## config.mk

```make
export PLATFORM = ihp-sg13g2
export DESIGN_NAME = inc16_arbiter
export DESIGN_NICKNAME = d
export VERILOG_FILES = /design/src/rtl/inc16_arbiter.sv
export SDC_FILE = /design/constraint.sdc
export NUM_CORES = 1
export LEC_CHECK = 0
export BUFFER_PORTS_ARGS = -buffer_cell sg13g2_buf_2
export CAP_MARGIN = 20
export CELL_PAD_IN_SITES_DETAIL_PLACEMENT = 0
export CELL_PAD_IN_SITES_GLOBAL_PLACEMENT = 1
export CORE_MARGIN = 25
export CORE_UTILIZATION = 35
export DETAILED_ROUTE_END_ITERATION = 12
export GPL_ROUTABILITY_DRIVEN = 0
export GPL_TIMING_DRIVEN = 0
export HOLD_SLACK_MARGIN = 0.06
export PLACE_DENSITY = 0.81
export SLEW_MARGIN = 5
export SYNTH_ARGS = -nofsm -noshare
export SYNTH_HDL_FRONTEND = slang
export SYNTH_SLANG_ARGS = --single-unit
```

## constraint.sdc

```tcl
create_clock -name clk -period 2.55 [get_ports clk]
set_input_delay 0.765 -clock clk [delete_from_list [all_inputs] [get_ports clk]]
set_output_delay 0.765 -clock clk [all_outputs]
set_load 0.01 [all_outputs]
```

## src/rtl/inc16_arbiter.sv

```systemverilog
// Round-robin arbiter sharing one WIDTH-bit incrementer among NREQ requesters.
// One-cycle latency into a single result slot; a full slot not being drained blocks all grants.
module inc16_arbiter #(
   parameter int NREQ  = 4,
   parameter int WIDTH = 16,
   parameter int IDW   = 2
) (
   input  logic                  clk,
   input  logic                  rst_n,
   input  logic [NREQ-1:0]       req_valid,
   input  logic [NREQ*WIDTH-1:0] req_data,
   output logic [NREQ-1:0]       req_ready,
   output logic                  rsp_valid,
   input  logic                  rsp_ready,
   output logic [WIDTH-1:0]      rsp_data,
   output logic [IDW-1:0]        rsp_id,
   output logic                  rsp_ovf,
   output logic                  busy
);

   typedef enum logic {EMPTY = 1'b0, FULL = 1'b1} slot_state_t;

   slot_state_t      state;
   slot_state_t      state_nxt;
   logic [IDW-1:0]   ptr;
   logic [IDW-1:0]   grant_idx;
   logic [IDW-1:0]   wrap_idx;
   logic             grant_found;
   logic             wrap_found;
   logic             slot_free;
   logic             accept;
   logic [WIDTH-1:0] sel_data;

   // Descending scan: the last hit is the lowest index, so grant_idx ends up as the
   // first valid at or after ptr, and wrap_idx as the first valid overall.
   always_comb begin
      grant_found = 1'b0;
      grant_idx   = '0;
      wrap_found  = 1'b0;
      wrap_idx    = '0;
      for (int j = NREQ - 1; j >= 0; j--) begin
         if (req_valid[j]) begin
            wrap_found = 1'b1;
            wrap_idx   = IDW'(j);
            if (IDW'(j) >= ptr) begin
               grant_found = 1'b1;
               grant_idx   = IDW'(j);
            end
         end
      end
      if (!grant_found) begin
         grant_found = wrap_found;
         grant_idx   = wrap_idx;
      end
   end

   assign slot_free = (state == EMPTY) || rsp_ready;
   assign accept    = grant_found && slot_free;

   always_comb begin
      req_ready = '0;
      if (accept) begin
         req_ready[grant_idx] = 1'b1;
      end
   end

   always_comb begin
      sel_data = '0;
      for (int j = 0; j < NREQ; j++) begin
         if (IDW'(j) == grant_idx) begin
            sel_data = req_data[j*WIDTH +: WIDTH];
         end
      end
   end

   always_ff @(posedge clk or negedge rst_n) begin
      if (!rst_n) begin
         state <= EMPTY;
      end else begin
         state <= state_nxt;
      end
   end

   always_comb begin
      state_nxt = state;
      case (state)
         EMPTY:   if (accept) state_nxt = FULL;
         FULL:    if (rsp_ready && !accept) state_nxt = EMPTY;
         default: state_nxt = EMPTY;
      endcase
   end

   always_comb begin
      rsp_valid = (state == FULL);
      busy      = (state == FULL);
   end

   // Result fields only move on a new accept, so a pop leaves the last values visible.
   always_ff @(posedge clk or negedge rst_n) begin
      if (!rst_n) begin
         rsp_data <= '0;
         rsp_id   <= '0;
         rsp_ovf  <= 1'b0;
         ptr      <= '0;
      end else if (accept) begin
         rsp_data <= sel_data + WIDTH'(1);
         rsp_ovf  <= &sel_data;
         rsp_id   <= grant_idx;
         ptr      <= (grant_idx == IDW'(NREQ - 1)) ? '0 : grant_idx + IDW'(1);
      end
   end

endmodule

```

==> results of run 1 <==
## timing repair
item	CTS	global route
hold endpoints to repair	0	0
hold buffers	0	0
setup buffers	4	18
setup endpoints to repair	16	9
cloned	0	0
resized for setup	18	13
pin swaps	2	5
## cell usage in the layout, fill, tap and decap left out, drive strengths merged
cell,Yosys,layout
a21o,1,1
a21oi,24,24
a221oi,1,1
and2,4,4
buf,11,145
dfrbpq,22,22
inv,8,10
mux4,16,16
nand2,6,6
nand2b,4,4
nand3,4,4
nand3b,2,2
nand4,3,3
nor2,20,20
nor2b,3,3
nor3,5,5
nor4,4,4
o21ai,4,4
or2,1,1
xnor2,10,10
xor2,5,5
## power groups by stage
stage / clock [mW] / sequential (mW) / combinational (mW)
6_report: 0.157 / 0.615 / 0.653
5_1_grt: 0.174 / 0.622 / 0.703
4_1_cts: 0.160 / 0.615 / 0.615
3_5_place_dp: 0 / 0.619 / 0.560
3_3_place_gp: 0 / 0.618 / 0.535
2_1_floorplan: 0 / 0.633 / 0.351
## stage by stage
stage	util (%)	cells
2_1_floorplan	-	158
3_3_place_gp	47.76	253
3_5_place_dp	48.96	266
4_1_cts	52.10	277
5_1_grt	55.09	294
6_report	55.09	294
## sequential cells by signal (all words and copies together), names as in the netlist
name      cells
rsp_data     16
busy          1
rsp_ovf       1
rsp_id        2
ptr           2
## cell type report
| class | count | area [um^2] | share of cell area (%) |
|---|---|---|---|
| multi-input combinational | 117 | 1638 | 37.91 |
| clock buffer | 5 | 72.58 | 1.679 |
| inverter | 8 | 50.80 | 1.175 |
| timing repair buffer | 130 | 1321 | 30.56 |
| sequential | 22 | 1078 | 24.94 |
| clock inverter | 2 | 10.89 | 0.2519 |
| buffer | 10 | 150.6 | 3.484 |
## kinds of logic after synthesis
| kind of cell | Yosys count |
|---|---|
| xor gates and xnor gates | 15 |
| and+or+nand+nor | 56 |
| muxes | 16 |
| buffers and inverters | 19 |
| AOI/OAI and AO/OA | 30 |
| DFF | 22 |
## routing by layer
layer / share of wire (%) / up-vias
Metal5: 0 / -
Metal3: 42 / 21
Metal1: - / 876
Metal4: 1.2 / 0
Metal2: 57 / 738
## final timing paths
kind                                          start                        to  slack, ns  cells after the start
max in group asynchronous                     rst_n  rsp_data[12]$_DFFE_PN0P_       1.31                      3
worst min register to register  rsp_ovf$_DFFE_PN0P_       rsp_ovf$_DFFE_PN0P_       0.30                      2
worst max register to register   ptr[1]$_DFFE_PN0P_  rsp_data[14]$_DFFE_PN0P_       0.46                     12
worst min-delay path            rsp_ovf$_DFFE_PN0P_       rsp_ovf$_DFFE_PN0P_       0.30                      2
worst max-delay path                   req_valid[0]              req_ready[2]       0.07                     10
min in group asynchronous                     rst_n   rsp_data[9]$_DFFE_PN0P_       0.92                      2
## worst max-delay path: cells and delay by family
family          cells  cell delay [ns]
compound gates      3             0.29
buf+inv             5             0.44
simple gates        2             0.22
==> qor.yml, run 1 <==
outcome:
  status: "completed"
grt:
  grt_max_degree: 9
  grt_antenna_before_repair: 0
  grt_overflow: 0
  first_global_vias: 1661
  metal2_use_gr_pct: 16.81
  grt_pass1_wl_um: 13080
  metal4_usage_pct: 0
  groute.usage.overall_pct: 6.313
  grt_busiest_layer: "Metal2"
  groute.layer.metal3.usage_pct: 9.321
floorplanning:
  die_area_um2: 19820
  taps: 0
  row_count: 23
  die_h_um: 140.8
  core_area_um2: 7845
  die_w_um: 140.8
  number_of_top_level_pins: 96
  start_util_pct: 36.77
timing:
  drv_fanout: 0
  timing.final.max_slew_violations: 0
  hold_slack_ns: 0.2981
  fin_crit_sh_pct: 97.41
  transition_time_of_the_tightest_slew_check_pin_ns: 0.3025
  setup_ws_ns: 0.06604
  setup_violating_endpoint_count_in_the_final_report: 0
  hold_viol: 0
  rsz_0062_raised_after_global_routing: "true"
  final.setup.tns_ns: 0
  layout_min_cycle_time_ns: 2.484
  slew_headroom_pct: 87.94
  fin_worst_skew_ns: 0.006981
  fmax_ghz: 0.4026
detailed_routing:
  routed-wl-metal4_um: 109
  drt_pre_antenna_iters: 4
  metal2_length_um: 5259
  dr_wl_metal3_um: 3856
  postRouteWirelength_um: 9225
  antenna_left: 0
  via_per_inst: 5.561
  drtIter0Drc: 101
  detailroute.via_count: 1635
  drt_drc_violations_left: 0
  wl_per_cell_um: 31.38
layout:
  layout-area-overhead-vs-synth_pct: 49.81
  diodes: 0
  fillers: 472
  layout_cell_area_excl_fill_um2: 4322
  layout-drive-gt1-share_pct: 41.16
  numnets_final: 365
logic_synthesis:
  ys_types: 27
  synth_flop_cell: "dfrbpq_1"
  synth_top_cell_area_share_pct: 37.36
  yosysMostFrequentCell: "a21oi_1"
  synth.area.top_cells: "dfrbpq_1 37%, mux4_1 21%, a21oi_1 7.5%, nor2_1 5.0%, xnor2_1 5.0%"
  synth_compound_area_share_pct: 9.748
  synth.mux.area_fraction_pct: 21.13
  yosys_warnings: 1
  synth_largest_area_cell: "dfrbpq_1"
  synth.ff_latch_count: 22
  synth_fp_nets: 229
  post_synth_most_frequent_cells: "24 x a21oi_1, 22 x dfrbpq_1, 20 x nor2_1"
  synth_sequential_area_ratio_pct: 37.36
  synthesis.area_um2: 2885
  gate_count_after_technology_mapping: 158
  largest_family_of_logic_cells_by_synthesized_area: "multiplexers"
  synth_xor_area_share_pct: 7.547
  syn_area_cell_um2: 18.26
  synthSimpleGateAreaFrac_pct: 17.42
clock_tree:
  cts_buffers: 5
  cts_tree: "built"
  clockRootBuffer: "buf_4"
  cts_max_level: 2
  clkLatencyLatePin_ns: 0.20
  cts.path.max_buffers: 2
  numClockSinks: 22
  clk_transition_reported_paths_ns: 0.04
critical_path:
  timing_worst_setup_path_type: "in2out"
  critical-path-top-cell-by-count: "buf_8"
  critPathRequiredTime_ns: 1.79
  worst_setup_path_end_kind: "output pin"
  cp_cell_sequence: "buf_8, a21oi_2, o21ai_1, a21oi_2, buf_16, buf_8, buf_8, and2_2, nor2b_2, buf_2"
  cp_data_arrival_time_ns: 1.72
  cp_slowest_stage_delay_ns: 0.15
  crit_fanout: 8
  worst_path_max_delay_cell: "a21oi_2"
  crit_path_start_kind: "input port"
pwr:
  internal_power_mw: 1.040
  p_seq_share_pct: 43.1
  ir_drop_uv: 2560
  p_comb_share_pct: 45.8
  switching_share_pct: 26.99
  power.total_mw: 1.424
  p_switching_mw: 0.3845
  p_leak_nw: 245.8
  clock_power_share_pct: 11.0
  power_density_nw_per_um2: 329.6
worst_hold_path:
  hold_path.class: "reg2reg"
place:
  placement.cell_area_um2: 3841
  dp_hpwl_um: 7654
  worst_setup_timing_slack_at_the_placement_stage_ns: -0.6619
  number_of_i_o_port_buffers: 95
flow_run:
  number_of_violations_of_the_max_capacitance_limit: 0
(Power assumes the default switching activity.)
==> inputs of run 2 (changes only) <==
Settings changed: CORE_UTILIZATION 35 to 36, PLACE_DENSITY 0.81 to unset, PLACE_DENSITY_LB_ADDON set to 0.1.
==> run 2 against run 1 <==
Clock skew up 0.0048 ns. Routed wire length down 4.2%. Flip-flop and latch count unchanged. Die area down 1.8%. Critical path depth up 1. Global-route usage down 0.30 points. Non-clock buffer count down 6. Utilization up 0.61 points. Fmax up 0.28%. Clock-buffer cell count unchanged. First-iteration DRC count up 24%. Clock power up 4%.
==> qor.yml, run 2 (same netlist as run 1, synthesis figures left out) <==
outcome:
  status: "completed"
clock_tree:
  cts_buffers: 5
  cts.path.max_buffers: 2
  numClockSinks: 22
  clockRootBuffer: "buf_4"
  clk_transition_reported_paths_ns: 0.05
  clkLatencyLatePin_ns: 0.20
  cts_max_level: 2
  cts_tree: "built"
floorplanning:
  core_area_um2: 7720
  die_w_um: 139.5
  taps: 0
  start_util_pct: 37.37
  row_count: 23
  die_area_um2: 19470
  number_of_top_level_pins: 96
  die_h_um: 139.5
detailed_routing:
  dr_wl_metal3_um: 3921
  wl_per_cell_um: 30.70
  detailroute.via_count: 1595
  via_per_inst: 5.538
  antenna_left: 0
  metal2_length_um: 4830
  drt_pre_antenna_iters: 4
  drtIter0Drc: 125
  postRouteWirelength_um: 8841
  routed-wl-metal4_um: 89
  drt_drc_violations_left: 0
layout:
  diodes: 0
  largest_register_ffs: 16
  top_register: "rsp_data"
  layout.cells.most_common: "buf_2"
  layout-drive-gt1-share_pct: 41.32
  layout-area-overhead-vs-synth_pct: 49.06
  reg.largest.list: "rsp_data x16, ptr x2, rsp_id x2"
  numnets_final: 359
  most-common-layout-cells: "94 x buf_2, 28 x buf_1, 23 x a21oi_1"
critical_path:
  reg2reg_setup_slack_ns: 0.48
  critical_path.reg2reg.startpoint: "ptr[1]$_DFFE_PN0P_"
  crit_path_start_kind: "input port"
  timing_worst_setup_path_type: "in2out"
  worst_setup_path_end_kind: "output pin"
  crit_fanout: 8
  cp_data_arrival_time_ns: 1.71
  r2r.worst_path.cells: 14
  crit-reg2reg-capture: "rsp_data[13]$_DFFE_PN0P_"
  critPathRequiredTime_ns: 1.79
flow_run:
  number_of_violations_of_the_max_capacitance_limit: 0
timing:
  layout_min_cycle_time_ns: 2.477
  fin_crit_sh_pct: 97.14
  fin_worst_skew_ns: 0.01178
  setup_violating_endpoint_count_in_the_final_report: 0
  hold_viol: 0
  transition_time_of_the_tightest_slew_check_pin_ns: 0.2783
  final.setup.tns_ns: 0
  fmax_ghz: 0.4037
  rsz_0062_raised_after_global_routing: "true"
  slew_headroom_pct: 88.90
  timing.final.max_slew_violations: 0
  drv_fanout: 0
  setup_ws_ns: 0.07299
grt:
  grt_pass1_wl_um: 12590
  groute.usage.overall_pct: 6.014
  grt_overflow: 0
  grt_antenna_before_repair: 0
  first_global_vias: 1689
  grt_max_degree: 9
worst_hold_path:
  timing.hold.worst_endpoint: "rsp_data[0]$_DFFE_PN0P_"
  hold-path-cell-count: 2
  hold_path.class: "reg2reg"
  worstHoldStart: "rsp_data[0]$_DFFE_PN0P_"
pwr:
  p_leak_nw: 245.5
  power_density_nw_per_um2: 334.0
  ir_drop_uv: 3862
place:
  dp_hpwl_um: 7287
  number_of_i_o_port_buffers: 95
  worst_setup_timing_slack_at_the_placement_stage_ns: -0.6413
run 2: cell types whose count changed in the layout (fill, tap and decap cells not counted):
cell / previous run / this run
inv_1: 8 / 9
inv_4: 1 / 0
buf_1: 35 / 28
nand2_2: 2 / 1
buf_4: 7 / 8
buf_8: 5 / 2
a21oi_2: 2 / 1
buf_16: 5 / 7
buf_2: 93 / 94
a21oi_1: 22 / 23
nand2_1: 4 / 5
run 2: metrics by stage:
| step | hold slack [ns] | std cells | instance area [um^2] | util, % | power [mW] |
|---|---|---|---|---|---|
| 4_1_cts | 0.3096 | 276 | 4033 | 52.24 | 1.377 |
| 3_3_place_gp | 0.2897 | 253 | 3747 | 48.53 | 1.159 |
| 2_1_floorplan | 0.2988 | 158 | 2885 | - | 0.9835 |
| 5_1_grt | 0.3237 | 288 | 4300 | 55.70 | 1.511 |
| 6_report | 0.3069 | 288 | 4300 | 55.70 | 1.436 |
| 3_5_place_dp | 0.2937 | 266 | 3841 | 49.75 | 1.178 |
run 2: timing repair:
item / in CTS / in global routing
hold buffers: 0 / 0
endpoints found under the setup margin: 15 / 8
pin swaps: 2 / 4
setup buffers: 3 / 12
resized for setup: 16 / 13
run 2: cell type report:
class	count	area (um^2)
inverters	8	45.36
clock inverters	2	10.89
plain buffers	11	186.9
flip-flops and latches	22	1078
repair buffers	123	1277
multi-input cells	117	1629
clock buffers	5	72.58
fillers	441	3420
run 2: where the power goes:
part | total, mW | internal, mW | switching (mW)
registers | 0.614 | 0.580 | 0.0346
clock network | 0.163 | 0.0749 | 0.0876
logic | 0.659 | 0.392 | 0.267
total | 1.44 | 1.05 | 0.389
run 2: layer usage:
| metal | track usage [%] | vias to the layer above | share of wire (%) |
|---|---|---|---|
| Metal1 | - | 866 | - |
| Metal2 | 14.82 | 718 | 55 |
| Metal3 | 9.790 | 11 | 44 |
| Metal4 | 0 | 0 | 1.0 |
| Metal5 | 0 | - | 0 |
run 2: how the worst max path moves through the flow:
| stage | startpoint | endpoint | slack [ns] | cells past startpoint |
|---|---|---|---|---|
| finish | req_valid[0] | req_ready[2] | 0.07 | 11 |
| global route | req_valid[0] | req_ready[2] | -0.01 | 11 |
| CTS | req_valid[0] | req_ready[2] | 0.002 | 11 |
| detailed placement | req_valid[0] | rsp_data[14]$_DFFE_PN0P_ | -0.64 | 12 |
| global placement | req_valid[0] | req_ready[2] | -0.06 | 9 |
| floorplan | req_valid[0] | req_ready[2] | 0.24 | 7 |
run 2: critical path, stage by stage:
cell	delay (ns)
buf_16	0.06
a21oi_2	0.06
o21ai_1	0.07
a21oi_1	0.09
buf_4	0.12
buf_16	0.08
buf_16	0.07
buf_16	0.07
and2_2	0.11
nor2b_2	0.11
buf_2	0.10
==> inputs of run 3 (changes only) <==
==> constraint.sdc (replaced) <==
create_clock -name clk -period 2.55 [get_ports clk]
set_input_delay 0.255 -clock clk [delete_from_list [all_inputs] [get_ports clk]]
set_output_delay 0.255 -clock clk [all_outputs]
set_load 0.01 [all_outputs]
==> run 3 against run 2 <==
Routed wire length down 2.2%. Sequential share of layout area grew 2.4 points. Clock skew about the same. Clock power is essentially flat. Non-clock buffer count down 15.
==> qor.yml, run 3 (same netlist as run 1, synthesis figures left out) <==
worst_hold_path:
  hold_path.class: "in2reg"
pwr:
  switching_share_pct: 27.51
  power_density_nw_per_um2: 338.4
  ir_drop_uv: 4273
  internal_power_mw: 0.9637
  p_seq_share_pct: 46.2
  p_comb_share_pct: 41.7
  power.total_mw: 1.330
  clock_power_share_pct: 12.2
  p_switching_mw: 0.3658
  p_leak_nw: 258.6
layout:
  most-common-layout-cells: "99 x buf_2, 24 x a21oi_1, 22 x dfrbpq_1"
  fillers: 467
  largest_register_ffs: 16
  layout-area-overhead-vs-synth_pct: 36.23
  reg.largest.list: "rsp_data x16, ptr x2, rsp_id x2"
  top_register: "rsp_data"
  layout_cell_area_excl_fill_um2: 3930
  layout-drive-gt1-share_pct: 40.66
  layout.cells.most_common: "buf_2"
  numnets_final: 344
  diodes: 0
  multi_input_area_um2: 1611
  layout.area.seq_um2: 1078
grt:
  grt_overflow: 0
  metal2_use_gr_pct: 14.72
  grt_antenna_before_repair: 0
  groute.layer.metal3.usage_pct: 9.736
  metal4_usage_pct: 0
  grt_busiest_layer: "Metal2"
  grt_pass1_wl_um: 12540
  first_global_vias: 1686
  grt_max_degree: 9
  groute.usage.overall_pct: 5.978
floorplanning:
  start_util_pct: 37.37
  die_h_um: 139.5
  row_count: 23
  die_w_um: 139.5
  number_of_top_level_pins: 96
  core_area_um2: 7720
  taps: 0
  die_area_um2: 19470
critical_path:
  crit_fanout: 8
  timing_worst_setup_path_type: "reg2reg"
  reg2reg_setup_slack_ns: 0.24
  crit-reg2reg-capture: "rsp_data[14]$_DFFE_PN0P_"
  cp_data_arrival_time_ns: 2.38
  r2r.worst_path.cells: 12
  cp-startpoint: "ptr[1]$_DFFE_PN0P_"
  critPathRequiredTime_ns: 2.62
  crit_path_start_kind: "register"
  critical_path.reg2reg.startpoint: "ptr[1]$_DFFE_PN0P_"
  worstSetupEndpoint: "rsp_data[14]$_DFFE_PN0P_"
  worst_setup_path_end_kind: "register"
clock_tree:
  cts_tree: "built"
  numClockSinks: 22
  cts_setup_buffers: 0
  clk_transition_reported_paths_ns: 0.06
  clkLatencyLatePin_ns: 0.20
  cts.path.max_buffers: 2
  clockRootBuffer: "buf_4"
  cts_buffers: 5
  cts_max_level: 2
place:
  placement.cell_area_um2: 3841
  dp_hpwl_um: 7287
  number_of_i_o_port_buffers: 95
detailed_routing:
  detailroute.via_count: 1556
  wl_per_cell_um: 31.68
  antenna_left: 0
  postRouteWirelength_um: 8648
  drt_drc_violations_left: 0
  drt_pre_antenna_iters: 4
  via_per_inst: 5.700
  drtIter0Drc: 123
timing:
  fmax_ghz: 0.4333
  rsz_0062_raised_after_global_routing: "false"
  slew_headroom_pct: 88.59
  final.setup.tns_ns: 0
  fin_crit_sh_pct: 90.51
  timing.final.max_slew_violations: 0
  setup_violating_endpoint_count_in_the_final_report: 0
  hold_viol: 0
  fin_worst_skew_ns: 0.01208
  layout_min_cycle_time_ns: 2.308
  transition_time_of_the_tightest_slew_check_pin_ns: 0.2860
  drv_fanout: 0
outcome:
  status: "completed"
flow_run:
  number_of_violations_of_the_max_capacitance_limit: 0
==> run 3: power by group through the flow <==
stage	logic [mW]	clock network [mW]	registers, mW
2_1_floorplan	0.351	0	0.633
3_3_place_gp	0.539	0	0.619
3_5_place_dp	0.558	0	0.620
4_1_cts	0.560	0.166	0.615
5_1_grt	0.606	0.178	0.622
6_report	0.554	0.162	0.614
==> run 3: worst min path at each step <==
| stage | startpoint | cells past startpoint | slack [ns] | endpoint |
|---|---|---|---|---|
| floorplan | ptr[0]$_DFFE_PN0P_ | 2 | 0.30 | ptr[0]$_DFFE_PN0P_ |
| global placement | rsp_id[0]$_DFFE_PN0P_ | 2 | 0.29 | rsp_id[0]$_DFFE_PN0P_ |
| detailed placement | rsp_data[0]$_DFFE_PN0P_ | 2 | 0.29 | rsp_data[0]$_DFFE_PN0P_ |
| CTS | rsp_ready | 3 | 0.25 | busy$_DFF_PN0_ |
| global route | rsp_ready | 3 | 0.26 | busy$_DFF_PN0_ |
| finish | rsp_ready | 3 | 0.26 | busy$_DFF_PN0_ |
==> run 3: repair_timing <==
action                     4_1_cts  5_1_grt
setup endpoints to repair        3        5
hold buffers                     0        0
cloned                           0        0
resized for setup                1        2
==> run 3: layout make-up <==
type / count / share of cell area, %
inverter: 8 / 1.154
timing repair buffer: 108 / 24.47
clock buffer: 5 / 1.847
clock inverter: 2 / 0.2770
buffer: 11 / 3.832
sequential: 22 / 27.42
multi-input combinational: 117 / 41.00
==> run 3: metrics by stage <==
step | std cells | setup WS, ns | hold WS, ns | util [%]
after floorplan | 158 | 0.8933 | 0.2988 | -
after global placement | 253 | 0.5391 | 0.2897 | 48.53
after detailed placement | 266 | -0.1313 | 0.2937 | 49.75
after CTS | 273 | 0.08067 | 0.2537 | 50.86
after global routing | 273 | 0.06511 | 0.2580 | 50.90
final | 273 | 0.2421 | 0.2572 | 50.90
==> run 3: metal layers <==
layer   wire length (um)  up-vias
Metal2              4698      709
Metal1                 -      833
Metal4                94        0
Metal5                 0        -
Metal3              3855       14
==> run 3: critical path, stage by stage (launching register included) <==
cell	delay, ns
dfrbpq_1	0.26
nand2b_1	0.10
a21oi_1	0.07
a221oi_1	0.14
buf_8	0.13
buf_2	0.20
buf_16	0.13
buf_2	0.18
mux4_1	0.25
nand4_1	0.27
nor4_1	0.23
xnor2_1	0.14
a21oi_1	0.08
